===== src/rtl/divf32_pkg.sv =====
// Shared types and constants for the sequential single-precision divider.
// Latency: n/a (declarations only).
// Backpressure: n/a (declarations only).
package divf32_pkg;

    // Quotient bits produced: 24 significant plus one normalization bit.
    localparam int ITER = 25;
    // IEEE-754 single-precision exponent bias.
    localparam int BIAS = 127;

    localparam logic [31:0] QNAN = 32'h7FC0_0000;
    localparam logic [31:0] INF  = 32'h7F80_0000;

    // Final DIV iteration index.
    localparam logic [4:0] LAST_CNT = 5'(ITER - 1);

    typedef enum logic [1:0] {
        ST_IDLE = 2'd0,
        ST_DIV  = 2'd1,
        ST_NORM = 2'd2,
        ST_DONE = 2'd3
    } state_t;

    // Operand class. Denormals are flushed to zero, so a zero exponent
    // alone means zero.
    typedef struct packed {
        logic is_zero;
        logic is_inf;
        logic is_nan;
    } fclass_t;

    function automatic fclass_t classify(input logic [31:0] x);
        fclass_t c;
        c.is_zero = (x[30:23] == 8'h00);
        c.is_inf  = (x[30:23] == 8'hFF) && (x[22:0] == 23'd0);
        c.is_nan  = (x[30:23] == 8'hFF) && (x[22:0] != 23'd0);
        return c;
    endfunction

endpackage


===== src/rtl/divf32_step.sv =====
// One restoring-division step: compare, conditionally subtract, shift left.
// Latency: combinational, zero cycles.
// Backpressure: none; evaluated every cycle, the caller decides when to use it.
module divf32_step (
    input  logic [24:0] i_rem,
    input  logic [23:0] i_mb,
    output logic        o_qbit,
    output logic [24:0] o_rem
);

    logic [24:0] w_mb_ext;
    logic [24:0] w_diff;

    // Partial remainder stays below 2*mb, so the shifted value fits 25 bits.
    always_comb begin
        w_mb_ext = {1'b0, i_mb};
        w_diff   = i_rem - w_mb_ext;
        o_qbit   = (i_rem >= w_mb_ext);
        o_rem    = (o_qbit ? w_diff : i_rem) << 1;
    end

endmodule


===== src/rtl/divf32_seq.sv =====
// Sequential IEEE-754 single divider: specials, 25-step restoring divide, pack.
// Latency: 27 cycles start-to-done on the normal path, 1 cycle for specials.
// Backpressure: none; start is only sampled in IDLE, otherwise dropped.
module divf32_seq
    import divf32_pkg::*;
(
    input  logic        clk,
    input  logic        rst,
    input  logic        start,
    input  logic [31:0] a,
    input  logic [31:0] b,
    output logic        busy,
    output logic        done,
    output logic [31:0] div,
    output logic        dz,
    output logic        inv
);

    state_t        r_state;
    state_t        w_state_nxt;

    logic          r_sign;
    logic [7:0]    r_ea;
    logic [7:0]    r_eb;
    logic [23:0]   r_mb;
    logic [24:0]   r_rem;
    logic [24:0]   r_q;
    logic [4:0]    r_cnt;
    logic [31:0]   r_div;
    logic          r_dz;
    logic          r_inv;

    fclass_t       w_ca;
    fclass_t       w_cb;
    logic          w_sign_in;
    logic          w_special;
    logic [31:0]   w_spec_div;
    logic          w_spec_dz;
    logic          w_spec_inv;

    logic          w_qbit;
    logic [24:0]   w_rem_nxt;

    logic signed [9:0] w_exp_raw;
    logic signed [9:0] w_exp;
    logic [22:0]   w_mant;
    logic [31:0]   w_norm_div;

    // Shared restoring step, reused once per DIV cycle.
    divf32_step u_step (
        .i_rem  (r_rem),
        .i_mb   (r_mb),
        .o_qbit (w_qbit),
        .o_rem  (w_rem_nxt)
    );

    // Special-operand detection on the live inputs, in priority order.
    always_comb begin
        w_ca       = classify(a);
        w_cb       = classify(b);
        w_sign_in  = a[31] ^ b[31];
        w_special  = 1'b1;
        w_spec_div = 32'h0000_0000;
        w_spec_dz  = 1'b0;
        w_spec_inv = 1'b0;
        if (w_ca.is_nan || w_cb.is_nan ||
            (w_ca.is_zero && w_cb.is_zero) ||
            (w_ca.is_inf && w_cb.is_inf)) begin
            w_spec_div = QNAN;
            w_spec_inv = 1'b1;
        end else if (w_cb.is_zero && !w_ca.is_inf) begin
            // finite / zero; inf / zero is an ordinary infinite result
            w_spec_div = {w_sign_in, INF[30:0]};
            w_spec_dz  = 1'b1;
        end else if (w_ca.is_inf) begin
            w_spec_div = {w_sign_in, INF[30:0]};
        end else if (w_ca.is_zero || w_cb.is_inf) begin
            w_spec_div = {w_sign_in, 31'd0};
        end else begin
            w_special  = 1'b0;
        end
    end

    // Exponent/mantissa normalization and packing with truncation.
    always_comb begin
        w_exp_raw = $signed({2'b00, r_ea}) - $signed({2'b00, r_eb})
                  + $signed(10'(BIAS));
        if (r_q[24]) begin
            w_exp  = w_exp_raw;
            w_mant = r_q[23:1];
        end else begin
            w_exp  = w_exp_raw - 10'sd1;
            w_mant = r_q[22:0];
        end
        if (w_exp >= 10'sd255) begin
            w_norm_div = {r_sign, INF[30:0]};
        end else if (w_exp <= 10'sd0) begin
            w_norm_div = {r_sign, 31'd0};
        end else begin
            w_norm_div = {r_sign, w_exp[7:0], w_mant};
        end
    end

    // State register.
    always_ff @(posedge clk) begin
        if (rst) begin
            r_state <= ST_IDLE;
        end else begin
            r_state <= w_state_nxt;
        end
    end

    // Next-state decode and state-derived outputs.
    always_comb begin
        w_state_nxt = r_state;
        busy        = (r_state != ST_IDLE);
        done        = 1'b0;
        case (r_state)
            ST_IDLE: begin
                if (start) begin
                    w_state_nxt = w_special ? ST_DONE : ST_DIV;
                end
            end
            ST_DIV: begin
                if (r_cnt == LAST_CNT) begin
                    w_state_nxt = ST_NORM;
                end
            end
            ST_NORM: begin
                w_state_nxt = ST_DONE;
            end
            ST_DONE: begin
                done        = 1'b1;
                w_state_nxt = ST_IDLE;
            end
            default: begin
                w_state_nxt = ST_IDLE;
            end
        endcase
    end

    // Operand latching, iteration datapath and result registers.
    always_ff @(posedge clk) begin
        if (rst) begin
            r_sign <= 1'b0;
            r_ea   <= 8'd0;
            r_eb   <= 8'd0;
            r_mb   <= 24'd0;
            r_rem  <= 25'd0;
            r_q    <= 25'd0;
            r_cnt  <= 5'd0;
            r_div  <= 32'd0;
            r_dz   <= 1'b0;
            r_inv  <= 1'b0;
        end else begin
            case (r_state)
                ST_IDLE: begin
                    if (start) begin
                        r_sign <= w_sign_in;
                        r_ea   <= a[30:23];
                        r_eb   <= b[30:23];
                        r_mb   <= {1'b1, b[22:0]};
                        r_rem  <= {2'b01, a[22:0]};
                        r_q    <= 25'd0;
                        r_cnt  <= 5'd0;
                        if (w_special) begin
                            r_div <= w_spec_div;
                            r_dz  <= w_spec_dz;
                            r_inv <= w_spec_inv;
                        end
                    end
                end
                ST_DIV: begin
                    // Shifting in MSB-first lands bit k at q[24-k] after 25 steps.
                    r_rem <= w_rem_nxt;
                    r_q   <= {r_q[23:0], w_qbit};
                    r_cnt <= r_cnt + 5'd1;
                end
                ST_NORM: begin
                    r_div <= w_norm_div;
                    r_dz  <= 1'b0;
                    r_inv <= 1'b0;
                end
                default: begin
                end
            endcase
        end
    end

    assign div = r_div;
    assign dz  = r_dz;
    assign inv = r_inv;

endmodule


===== config.mk =====
export PLATFORM = ihp-sg13g2
export DESIGN_NAME = divf32_seq
export DESIGN_NICKNAME = d
export VERILOG_FILES = /design/src/rtl/divf32_pkg.sv /design/src/rtl/divf32_step.sv /design/src/rtl/divf32_seq.sv
export SDC_FILE = /design/constraint.sdc
export NUM_CORES = 1
export LEC_CHECK = 0
export BUFFER_PORTS_ARGS = -buffer_cell sg13g2_buf_1
export CAP_MARGIN = 20
export CORE_UTILIZATION = 50
export DETAILED_ROUTE_END_ITERATION = 8
export MAX_ROUTING_LAYER = Metal4
export PLACE_DENSITY = 0.82
export SLEW_MARGIN = 5
export SYNTH_ARGS = -nofsm -noshare
export SYNTH_HDL_FRONTEND = slang
export SYNTH_SLANG_ARGS = --single-unit

===== constraint.sdc =====
create_clock -name clk -period 3 [get_ports clk]
set_input_delay 0.15 -clock clk [delete_from_list [all_inputs] [get_ports clk]]
set_output_delay 0.15 -clock clk [all_outputs]
set_load 0.05 [all_outputs]

# Yosys cells after proc, flatten, opt, wreduce, memory -nomap -nowiden
# Index checks and enable logic that the tools add are counted.
[word_totals]
regBits = 132
in_bits = 67
word_cells = 91
[op_classes]
addsub = 5
n_lt_le_gt_ge = 3
n_eq_ne = 9
muxes = 36
bitwise = 1
n_reduce_logical = 26
[op_table]
columns = ["op", "count"]
rows = [
  ["$mux W32", 6],
  ["$pmux W25 S2", 2],
  ["$pmux W32 S2", 1],
  ["$mux W31", 2],
  ["$mux W25", 2],
  ["$logic_not A23 Y1", 2],
  ["$reduce_bool A23 Y1", 2],
  ["$ge A25 B24 Y1", 1],
  ["$mux W24", 1],
  ["$sub A24 B24 Y24", 1],
  ["$mux W23", 1],
  ["$eq A8 B8 Y1 const B", 2],
  ["$logic_not A8 Y1", 2],
  ["$mux W1", 12],
  ["$add A9 B8 Y10 const B", 1],
  ["$ge A10 B9 Y1 const B", 1],
  ["$le A10 B1 Y1 const B", 1],
  ["$mux W10", 1],
  ["$pmux W5 S2", 1],
  ["$sub A10 B2 Y10 const B", 1],
  ["$sub A8 B8 Y9", 1],
  ["$pmux W2 S4", 1],
  ["$logic_and A1 B1 Y1", 7],
  ["$mux W2", 3],
  ["14 further kinds", 25],
]

# Logic depth before layout (Yosys ltp)
# Gate-level depths: netlist (run 1).
[depth]
ltp_word = 10
depth_mapped = 17
ltp_nobuf = 13

# By module
# A second synthesis (run 1) with hierarchy kept.
[hier_totals]
hier_cells = 1161
hier_area_um2 = 16215.6
[modules_own_cells]
columns = ["module", "n_inst", "cells_each", "area_each_um2"]
rows = [
  ["divf32_seq", 1, 903, 13570.3],
  ["divf32_step", 1, 258, 2645.4],
]

# Worst setup path after synthesis (run 1)
# No wires, ideal clock.
[synth_timing]
path_type = "reg-to-reg"
from = "reg r_eb[0]"
to = "reg r_div[10] (netlist: div[10])"
arrival_ns = 2.132
path_slack_ns = 0.740
path_stages_with_launch = 18
n_path_buf = 4
period_less_slack_ns = 2.260
path_cell_list = "dfrbpq_1 -> buf_16 -> nor2b_2 -> a221oi_1 -> nor3_1 -> o21ai_1 -> a21oi_2 -> o21ai_1 -> a21o_2 -> a21o_2 -> buf_8 -> nor2b_2 -> a21oi_1 -> a21oi_2 -> nand3_1 -> buf_8 -> buf_16 -> o21ai_1"
[synth_via]
elab_chain_len = 8
[synth_lines]
columns = ["element", "line_no", "text"]
rows = [
  ["from (decl)", "divf32_seq.sv:24", "logic [7:0] r_eb;"],
  ["from (signal assigned)", "divf32_seq.sv:161", "r_eb <= b[30:23];"],
  ["$sub A8 B8 Y9 *", "divf32_seq.sv:86", "w_exp_raw = $signed({2'b00, r_ea}) - $signed({2'b00, r_eb})"],
  ["$add A9 B8 Y10 *", "divf32_seq.sv:87", "+ $signed(10'(BIAS));"],
  ["$sub A10 B2 Y10", "divf32_seq.sv:92", "w_exp = w_exp_raw - 10'sd1;"],
  ["$mux W10 *", "divf32_seq.sv:88", "if (r_q[24]) begin"],
  ["$le A10 B1 Y1", "divf32_seq.sv:97", "end else if (w_exp <= 10'sd0) begin"],
  ["$mux W31", "divf32_seq.sv:97", ""],
  ["$mux W31 *", "divf32_seq.sv:95", "if (w_exp >= 10'sd255) begin"],
  ["$pmux W32 S2 *", "divf32_seq.sv:156", "case (r_state)"],
  ["to (signal assigned)", "divf32_seq.sv:167", "r_div <= w_spec_div;"],
  ["to (signal assigned)", "divf32_seq.sv:180", "r_div <= w_norm_div;"],
  ["to (decl)", "divf32_seq.sv:29", "logic [31:0] r_div;"],
]
# Every way passes the cells marked *; elsewhere a longest branch is shown, timed or not.
# A chain may end at the register's enable or synchronous reset.

# Worst setup path in the final report (run 1)
[layout_timing]
from = "reg r_ea[1]"
to = "reg r_div[15] (netlist: div[15])"
[layout_via]
elab_chain_len = 8
[layout_lines]
columns = ["element", "line_no", "text"]
rows = [
  ["from (decl)", "divf32_seq.sv:23", "logic [7:0] r_ea;"],
  ["from (signal assigned)", "divf32_seq.sv:160", "r_ea <= a[30:23];"],
  ["$sub A8 B8 Y9 *", "divf32_seq.sv:86", ""],
  ["$add A9 B8 Y10 *", "divf32_seq.sv:87", ""],
  ["$sub A10 B2 Y10", "divf32_seq.sv:92", ""],
  ["$mux W10 *", "divf32_seq.sv:88", ""],
  ["$le A10 B1 Y1", "divf32_seq.sv:97", ""],
  ["$mux W31", "divf32_seq.sv:97", ""],
  ["$mux W31 *", "divf32_seq.sv:95", ""],
  ["$pmux W32 S2 *", "divf32_seq.sv:156", ""],
]
# Marks and branches as above.

==> impl_metrics.tcl, run 1 <==
set metrics [dict create \
    seq_area_frac_synth_pct 44.0 \
    core_um2 29100 \
    drt-initial-drc-count 398 \
    hold_viol 0 \
    pre_cts_ws_ns 0.322 \
    cp.required_ns 3.23 \
    antenna_found_initial 0 \
    drive_gt1_share_pct 4.40 \
    setup_tns_ns 0 \
    slowest_delay_ns 0.25 \
    io-pin-count 103 \
    max_freq_mhz 392 \
    num-fill-cells 1505 \
    worstSetupPathType "register to register" \
    clock_path_buffers 3 \
    die-area_um2 42700 \
    cp.buffers_inverters 2 \
    worstSkewPairLatency_ns 0.37 \
    die_w_um 207 \
    cts.sinks 132 \
    grt_max_degree 17 \
    grt_pass1_vias 7983 \
    clkSlewWorstSetupHoldPaths_ns 0.03 \
    internal-power_w 0.00454 \
    viasPerCell 5.90 \
    swShare_pct 23.3 \
    setup_violations 0 \
    reg2regPathDepth 15 \
    fin_util_pct 63.4 \
    max_cap_violations 0 \
    crit_fanout 8 \
    fp-row-count 45 \
    cpMostUsedCell "o21ai_1" \
    ir_drop_uv 7840 \
    tap_cells 0 \
    drt_first_pass_iters 5 \
    routedLengthmetal2_um 16000 \
    synth_area_um2 14700 \
    crit_path_start "r_ea[1]$_SDFFE_PP0P_" \
    hold_start "a[12]" \
    clock-root-buffer "buf_8" \
    htree_num_levels 5 \
    p_per_area_nw_per_um2 321 \
    tightest_slew_ns 0.448 \
    slew_headroom_pct 82.1 \
    n_antenna_cell 0 \
    area_delta_synth_final_pct 25.3 \
    path_depth 15 \
    metal4_length_um 1630 \
    portBuffers 102 \
    rsz0062_at_grt "no" \
    place_congestion 0.667 \
    initial_core_util_pct 50.6 \
    leakage_nw 770 \
    ys.flop_type "dfrbpq_1" \
    postSynthCellCount 1014 \
    ys_warn_count 1 \
    violations "max-fanout violations" \
    yosys_register_bits 132 \
    grt_overflow 0 \
    drt.antenna.violating_nets 0 \
    critPathCaptureType "register" \
    nets 1406 \
    drcViolationCount 0 \
    cts_tree "built" \
    pwr-share-seq_pct 44.3 \
    post-route-min-period_ns 2.55 \
    reg2reg_from "r_ea[1]$_SDFFE_PP0P_" \
    worst_slack_ns 0.451 \
    hold_path.class "primary input to register" \
    status "complete, but fails checks" \
    synth_cell_types 33 \
    grtUsageTotal_pct 13.6 \
    critPathLaunchType "register" \
    dr.max_layer_used "Metal4" \
    p_comb_share_pct 17.7 \
    finalCritPeriodShare_pct 85.0 \
    vias 7914 \
    clkPwrFrac_pct 38.0 \
    detail_route.wl_per_cell_um 22.9 \
    cts-buffers-inserted 49 \
    hpwlAfterDp_um 22700 \
    crit_chain "nand2b_1 -> a221oi_1 -> nor3_1 -> o21ai_1 -> a21oi_2 -> o21ai_1 -> a21o_2 -> a21o_2 -> nor2b_2 -> a21oi_1 -> a21oi_2 -> nand3_1 -> buf_4 -> buf_2 -> o21ai_1" \
    critPathArrivalTime_ns 2.78 \
    routed_wl_um 30800 \
    grt_pass1_wl_um 49700 \
    fin_skew_ns 0.00843 \
    slew_viol_final 0 \
    drv_fanout 1 \
    hold_path_depth 3 \
    critPathTopFamily "compound AO/OA/AOI/OAI gates" \
    slowest_stage "dfrbpq_1" \
    p_switching_w 0.00138 \
    wl_metal3_um 13100 \
    die_h_um 207 \
    syn_avg_cell_area_um2 14.5 \
]
## power by group through the flow
stage / clock (W) / sequential (W) / combinational, W
3_3_place_gp: 0 / 0.00263 / 0.000962
3_5_place_dp: 0 / 0.00264 / 0.000982
6_report: 0.00225 / 0.00262 / 0.00105
5_1_grt: 0.00235 / 0.00263 / 0.00116
4_1_cts: 0.00227 / 0.00262 / 0.00102
2_1_floorplan: 0 / 0.00262 / 0.000790
## layer usage
metal	global-route usage [%]	up-vias
Metal2	25.1	3531
Metal5	-	-
Metal3	14.9	256
Metal1	-	4127
Metal4	0.511	0
## cell usage after synthesis, types with 6 or more instances
master,count,area [µm²]
nand3b_1,6,76.2
a221oi_1,20,290
nand4_1,13,142
nor2_1,94,682
a21oi_1,104,943
dfrbpq_1,132,6470
buf_1,63,457
inv_1,39,212
nor2b_1,56,508
and2_1,7,63.5
nand2b_1,25,227
nand3_1,16,145
and3_1,7,88.9
a22oi_1,48,521
a21o_1,11,140
nor4_1,27,294
nor3_1,31,281
xor2_1,26,377
xnor2_1,35,508
o21ai_1,84,762
or2_1,8,72.6
nand2_1,138,1000
## tightest hold or removal path: cells and delay by family
| family | cells | cell delay, ns |
|---|---|---|
| compound gates | 2 | 0.13 |
| buf+inv | 1 | 0.07 |
## stage by stage
stage / instances / cell area, µm² / hold slack (ns) / total power, W
4_1_cts: 1338 / 18400 / 0.00861 / 0.00591
2_1_floorplan: 1145 / 15700 / 0.256 / 0.00341
6_report: 1341 / 18400 / 0.0221 / 0.00591
3_5_place_dp: 1244 / 16200 / 0.276 / 0.00362
5_1_grt: 1341 / 18400 / 0.0234 / 0.00614
3_3_place_gp: 1244 / 16200 / 0.271 / 0.00359
## layout by cell type (no fill, tap or decap), types with 16 or more instances in the layout
| master | instances |
|---|---|
| a21oi_1 | 104 |
| a221oi_1 | 20 |
| a22oi_1 | 48 |
| buf_1 | 171 |
| buf_16 | 16 |
| buf_8 | 33 |
| dfrbpq_1 | 132 |
| dlygate4sd3_1 | 41 |
| inv_1 | 43 |
| nand2_1 | 138 |
| nand2b_1 | 25 |
| nand3_1 | 16 |
| nor2_1 | 94 |
| nor2b_1 | 56 |
| nor3_1 | 31 |
| nor4_1 | 27 |
| o21ai_1 | 84 |
| tiehi | 132 |
| xnor2_1 | 35 |
| xor2_1 | 26 |
## cell families after synthesis
family | count (synthesis) | synth area share [%]
AO/OA/AOI/OAI | 272 | 18.5
flip-flops | 132 | 44.0
other | 1 | 0.0493
XOR/XNOR | 61 | 6.02
AND/OR/NAND/NOR | 434 | 24.9
buffers and inverters | 111 | 6.18
multiplexers | 3 | 0.370
## cell type report
class | instances | area [µm²] | share of cell area, %
inverter | 39 | 212 | 1.15
clock buffer | 49 | 1500 | 8.16
multi-input combinational | 770 | 7330 | 39.8
sequential | 132 | 6470 | 35.1
timing repair buffer | 215 | 1940 | 10.5
tie | 132 | 958 | 5.20
clock inverter | 4 | 21.8 | 0.118
## registers in the layout (all words and copies together) (netlist names)
| register | flops |
|---|---|
| r_rem | 25 |
| r_mb | 24 |
| r_q | 25 |
| r_state | 2 |
| r_eb | 8 |
| r_sign | 1 |
| inv | 1 |
| dz | 1 |
| r_ea | 8 |
| div | 32 |
| r_cnt | 5 |
## path summary, 6_finish.rpt
kind | endpoint | slack [ns]
max reg2reg | div[15]$_SDFFE_PP0P_ | 0.45
min reg2reg | div[11]$_SDFFE_PP0P_ | 0.28
min | r_rem[12]$_SDFFE_PP0P_ | 0.02
max | div[15]$_SDFFE_PP0P_ | 0.45
## timing repair
action | CTS | global route
setup endpoints to repair | 0 | 15
hold buffers | 41 | 0
gates resized for setup | 0 | 0
hold endpoints to repair | 41 | 0
setup buffers | 0 | 3
Note: power is estimated with default switching activity, not from simulation.
==> run 2, diff against run 1 <==
--- a/config.mk
+++ b/config.mk
@@ -10,7 +10,7 @@
 export CORE_UTILIZATION = 50
 export DETAILED_ROUTE_END_ITERATION = 8
 export MAX_ROUTING_LAYER = Metal4
-export PLACE_DENSITY = 0.82
+export PLACE_DENSITY = 0.85
 export SLEW_MARGIN = 5
 export SYNTH_ARGS = -nofsm -noshare
 export SYNTH_HDL_FRONTEND = slang
==> constraint.sdc (replaced) <==
create_clock -name clk -period 2.1 [get_ports clk]
set_input_delay 0.105 -clock clk [delete_from_list [all_inputs] [get_ports clk]]
set_output_delay 0.105 -clock clk [all_outputs]
set_load 0.05 [all_outputs]
==> impl_metrics.tcl, run 2 (synthesized netlist as in run 1, its figures left out) <==
set metrics [dict create \
    critPathArrivalTime_ns 2.49 \
    p_per_area_nw_per_um2 447 \
    n_antenna_cell 0 \
    clock-root-buffer "buf_8" \
    cts-buffers-inserted 49 \
    critPathLaunchType "register" \
    leakage_nw 725 \
    initial_core_util_pct 50.6 \
    grt_pass1_wl_um 54300 \
    fp-row-count 45 \
    hold_start "a[4]" \
    core_um2 29100 \
    hold_path.class "primary input to register" \
    max_cap_violations 0 \
    power_w 0.00872 \
    largest_reg_flops 32 \
    detail_route.wl_per_cell_um 24.3 \
    crit_fanout 7 \
    internal-power_w 0.00664 \
    drive_gt1_share_pct 7.40 \
    die_w_um 207 \
    p_comb_share_pct 20.4 \
    grt_overflow 0 \
    finalCritPeriodShare_pct 108 \
    clkPwrFrac_pct 36.8 \
    num-fill-cells 1406 \
    slowest_delay_ns 0.19 \
    io-pin-count 103 \
    regToRegSetupSlack_ns -0.16 \
    slew_viol_final 0 \
    place_area_um2 16800 \
    fin_skew_ns 0.0191 \
    mostFrequentLayoutCell "buf_1" \
    most-common-layout-cells "250 x buf_1, 134 x nand2_1, 132 x tiehi" \
    hold_ws_ns 0.0164 \
    hpwlAfterDp_um 24300 \
    grt_pass1_vias 8455 \
    worstSkewPairLatency_ns 0.38 \
    drt-initial-drc-count 666 \
    portBuffers 102 \
    drt_first_pass_iters 5 \
    pre_cts_ws_ns -0.253 \
    grt_max_degree 17 \
    crit_path_start "r_eb[1]$_SDFFE_PP0P_" \
    grtUsageTotal_pct 15.1 \
    crit_end "div[2]$_SDFFE_PP0P_" \
    setup_violations 29 \
    area_delta_synth_final_pct 32.7 \
    htree_num_levels 5 \
    dp.cells 1312 \
    clock_path_buffers 3 \
    drv_fanout 1 \
    slew_headroom_pct 82.4 \
    tightest_slew_ns 0.442 \
    die_h_um 207 \
    critPathCaptureType "register" \
    viasPerCell 6.03 \
    reg2reg_from "r_eb[1]$_SDFFE_PP0P_" \
    clkSlewWorstSetupHoldPaths_ns 0.02 \
    swShare_pct 23.9 \
    vias 8718 \
    cts.sinks 132 \
    design_area_um2 19500 \
    status "complete, but fails checks" \
    routed_wl_um 35000 \
    cpMostUsedCell "o21ai_1" \
    p_switching_w 0.00208 \
    nets 1510 \
    tap_cells 0 \
    crit_chain "nand2b_1 -> a221oi_1 -> buf_1 -> o21ai_1 -> o21ai_1 -> buf_2 -> xor2_1 -> and3_1 -> nand2b_2 -> a21o_2 -> buf_1 -> a21oi_1 -> a21o_1 -> nand3_1 -> buf_8 -> buf_8 -> o21ai_1" \
    die-area_um2 42700 \
    r2r_end "div[2]$_SDFFE_PP0P_" \
    cts_tree "built" \
    cp.required_ns 2.33 \
    place_congestion 0.694 \
    final_cells 1445 \
    worst_slack_ns -0.160 \
    post-route-min-period_ns 2.26 \
    slowest_stage "a221oi_1" \
    hold_viol 0 \
    drcViolationCount 0 \
    max_freq_mhz 442 \
    pwr-share-seq_pct 42.8 \
    reg2regPathDepth 17 \
    worstSetupPathType "register to register" \
    rsz0062_at_grt "yes" \
    drt.antenna.violating_nets 0 \
    ir_drop_uv 6260 \
    antenna_found_initial 0 \
    violations "max-fanout violations, negative setup slack" \
]
run 2: metal layers:
layer,routed length [µm],GRT usage (%)
Metal5,0,-
Metal4,3170,1.39
Metal3,13800,15.1
Metal2,18100,28.7
run 2: critical path, delay by kind of cell, from the launching register on:
| kind | cells | cell delay, ns |
|---|---|---|
| flops | 1 | 0.18 |
| simple gates | 4 | 0.46 |
| xor+xnor | 1 | 0.14 |
| buf+inv | 5 | 0.54 |
| compound gates | 7 | 0.81 |
run 2: repair_timing:
item,in CTS,in global routing
setup buffers,19,15
hold buffers,50,0
resized for setup,11,33
cloned,0,0
endpoints found under the setup margin,44,49
pin swaps,21,35
hold endpoints to repair,50,0
run 2: power groups by stage:
| stage | registers (W) | logic, W | clock network [W] |
|---|---|---|---|
| 2_1_floorplan | 0.00374 | 0.00113 | 0 |
| 3_3_place_gp | 0.00374 | 0.00149 | 0 |
| 3_5_place_dp | 0.00375 | 0.00153 | 0 |
| 4_1_cts | 0.00373 | 0.00165 | 0.00323 |
| 5_1_grt | 0.00375 | 0.00194 | 0.00336 |
| 6_report | 0.00373 | 0.00178 | 0.00321 |
run 2: area by class of cell:
class / count / area, µm² / share of cell area [%]
Inverter: 39 / 212 / 1.09
Multi-Input combinational cell: 770 / 7470 / 38.3
Sequential cell: 132 / 6480 / 33.2
Timing Repair Buffer: 319 / 2880 / 14.8
Tie cell: 132 / 958 / 4.91
Clock inverter: 4 / 21.8 / 0.112
Clock buffer: 49 / 1500 / 7.70
run 2: per-stage QoR:
step                setup TNS, ns  utilization [%]
global placement            -3.26             57.7
CTS                        -0.269             66.4
finish                      -3.43             67.2
detailed placement          -5.68             57.7
global route                -7.94             67.2
floorplan                   -2.93                -
run 2: how the worst min path moves through the flow:
stage                     slack (ns)                     end  cells past startpoint
after floorplan                 0.21    r_ea[0]$_SDFFE_PP0P_                      2
after global placement          0.27    div[14]$_SDFFE_PP0P_                      2
after detailed placement        0.28     div[5]$_SDFFE_PP0P_                      2
after CTS                     0.0002   r_rem[4]$_SDFFE_PP0P_                      3
after global routing            0.01  r_rem[18]$_SDFFE_PP0P_                      4
final                           0.02   r_rem[4]$_SDFFE_PP0P_                      3
==> run 3, diff against run 2 <==
--- a/config.mk
+++ b/config.mk
@@ -10,7 +10,7 @@
 export CORE_UTILIZATION = 50
 export DETAILED_ROUTE_END_ITERATION = 8
 export MAX_ROUTING_LAYER = Metal4
-export PLACE_DENSITY = 0.85
+export PLACE_DENSITY = 0.8
 export SLEW_MARGIN = 5
 export SYNTH_ARGS = -nofsm -noshare
 export SYNTH_HDL_FRONTEND = slang
==> impl_metrics.tcl, run 3 (synthesized netlist as in run 1, its figures left out) <==
set metrics [dict create \
    status "complete, but fails checks" \
    violations "max-fanout violations, negative setup slack" \
    fin_skew_ns 0.00861 \
    critPathArrivalTime_ns 2.45 \
    p_per_area_nw_per_um2 447 \
    nets 1514 \
    worst_slack_ns -0.121 \
    slew_viol_final 0 \
    drcViolationCount 0 \
    crit_end "div[25]$_SDFFE_PP0P_" \
    swShare_pct 23.8 \
    grtUsageTotal_pct 14.2 \
    pwr-share-seq_pct 42.5 \
    cts_tree "built" \
    regToRegSetupSlack_ns -0.12 \
    max_cap_violations 0 \
    critPathLaunchType "register" \
    crit_path_start "r_eb[1]$_SDFFE_PP0P_" \
    grt_overflow 0 \
    leakage_nw 712 \
    routed_wl_um 33000 \
    post-route-min-period_ns 2.22 \
    setup_tns_ns -1.98 \
    antenna_found_initial 0 \
    drt.antenna.violating_nets 0 \
    rsz0062_at_grt "yes" \
    ir_drop_uv 5120 \
    core_um2 29100 \
    drt-initial-drc-count 544 \
    grt_pass1_vias 8463 \
    drive_gt1_share_pct 8.42 \
    internal-power_w 0.00669 \
    mostFrequentLayoutCell "buf_1" \
    finalCritPeriodShare_pct 106 \
    crit_fanout 4 \
    slew_headroom_pct 81.0 \
    fp-row-count 45 \
    die_w_um 207 \
    place_congestion 0.703 \
    hold_path.class "primary input to register" \
    io-pin-count 103 \
    max_freq_mhz 450 \
    die_h_um 207 \
    cp.required_ns 2.33 \
    htree_num_levels 5 \
    area_delta_synth_final_pct 33.6 \
    cts.sinks 132 \
    clock_path_buffers 3 \
    cts-buffers-inserted 49 \
    critPathCaptureType "register" \
    vias 8326 \
    initial_core_util_pct 50.6 \
    hold_viol 0 \
    clkSlewWorstSetupHoldPaths_ns 0.02 \
    worstSkewPairLatency_ns 0.37 \
    reg2reg_from "r_eb[1]$_SDFFE_PP0P_" \
    wl_metal3_um 13500 \
    drt_first_pass_iters 4 \
    clkPwrFrac_pct 36.4 \
    drv_fanout 1 \
    routedLengthmetal2_um 17700 \
    most-common-layout-cells "252 x buf_1, 135 x nand2_1, 132 x tiehi" \
    viasPerCell 5.75 \
    metal4_length_um 1730 \
    n_antenna_cell 0 \
    grt_max_degree 17 \
    p_switching_w 0.00209 \
    hpwlAfterDp_um 23900 \
    die-area_um2 42700 \
    detail_route.wl_per_cell_um 22.8 \
    p_comb_share_pct 21.2 \
    largest_reg_flops 32 \
    grt_pass1_wl_um 52000 \
    reg2regPathDepth 16 \
    worstSetupPathType "register to register" \
    power_w 0.00878 \
    setup_violations 29 \
    tightest_slew_ns 0.477 \
    tap_cells 0 \
    clock-root-buffer "buf_8" \
    r2r_end "div[25]$_SDFFE_PP0P_" \
    portBuffers 102 \
]
## run 3: how the worst min path moves through the flow
stage | from | endpoint | slack, ns | depth (start not counted)
6_report | a[13] | r_rem[13]$_SDFFE_PP0P_ | 0.008 | 3
5_1_grt | a[21] | r_rem[21]$_SDFFE_PP0P_ | 0.01 | 3
4_1_cts | a[13] | r_rem[13]$_SDFFE_PP0P_ | 0.004 | 3
3_5_place_dp | div[2]$_SDFFE_PP0P_ | div[2]$_SDFFE_PP0P_ | 0.28 | 2
3_3_place_gp | div[8]$_SDFFE_PP0P_ | div[8]$_SDFFE_PP0P_ | 0.27 | 2
2_1_floorplan | a[23] | r_ea[0]$_SDFFE_PP0P_ | 0.21 | 2
## run 3: worst max-delay path, stage by stage, from the launching register on
cell and delay, ns:
dfrbpq_2 0.19, nand2b_1 0.10, a221oi_1 0.18, buf_2 0.13, o21ai_1 0.06, o21ai_1 0.08
a21oi_2 0.10, o21ai_1 0.16, a21o_2 0.16, buf_1 0.08, nand3_1 0.13, a22oi_1 0.13
nand2b_1 0.11, buf_1 0.10, a21oi_2 0.10, o21ai_1 0.14, a221oi_1 0.14
## run 3: power by group through the flow
stage                     Sequential, W  Clock, W  Combinational [W]
final                           0.00373   0.00319            0.00186
after global routing            0.00375   0.00335            0.00204
after CTS                       0.00373   0.00322            0.00165
after detailed placement        0.00375         0            0.00156
after global placement          0.00375         0            0.00152
after floorplan                 0.00374         0            0.00113
## run 3: metal layers
layer	global-route usage (%)	share of wire, %	vias up
Metal5	-	0	-
Metal3	15.2	41	293
Metal1	-	-	4343
Metal4	0.490	5.3	0
Metal2	26.6	54	3690
## run 3: layout make-up
cell class | count | area (µm²)
tie | 132 | 958
multi-input combinational | 770 | 7520
inverter | 39 | 214
clock inverter | 4 | 21.8
sequential | 132 | 6480
timing repair buffer | 323 | 2960
fill | 1433 | 9410
clock buffer | 49 | 1500
## run 3: stage by stage
step                hold slack, ns  setup WS, ns  cells  area (µm²)  util, %
global route                0.0147        -0.325   1449       19700     67.6
floorplan                    0.211        -0.135   1145       15700        -
global placement             0.271        -0.167   1318       16800     57.9
finish                     0.00813        -0.121   1449       19700     67.6
CTS                        0.00352       -0.0124   1430       19300     66.3
detailed placement           0.275        -0.264   1318       16800     57.9
## run 3: repair_timing
| item | in CTS | in global routing |
|---|---|---|
| hold endpoints to repair | 47 | 0 |
| setup buffers | 12 | 21 |
| pin swaps | 13 | 28 |
| hold buffers | 47 | 0 |
| setup endpoints to repair | 44 | 51 |
| resized for setup | 10 | 47 |
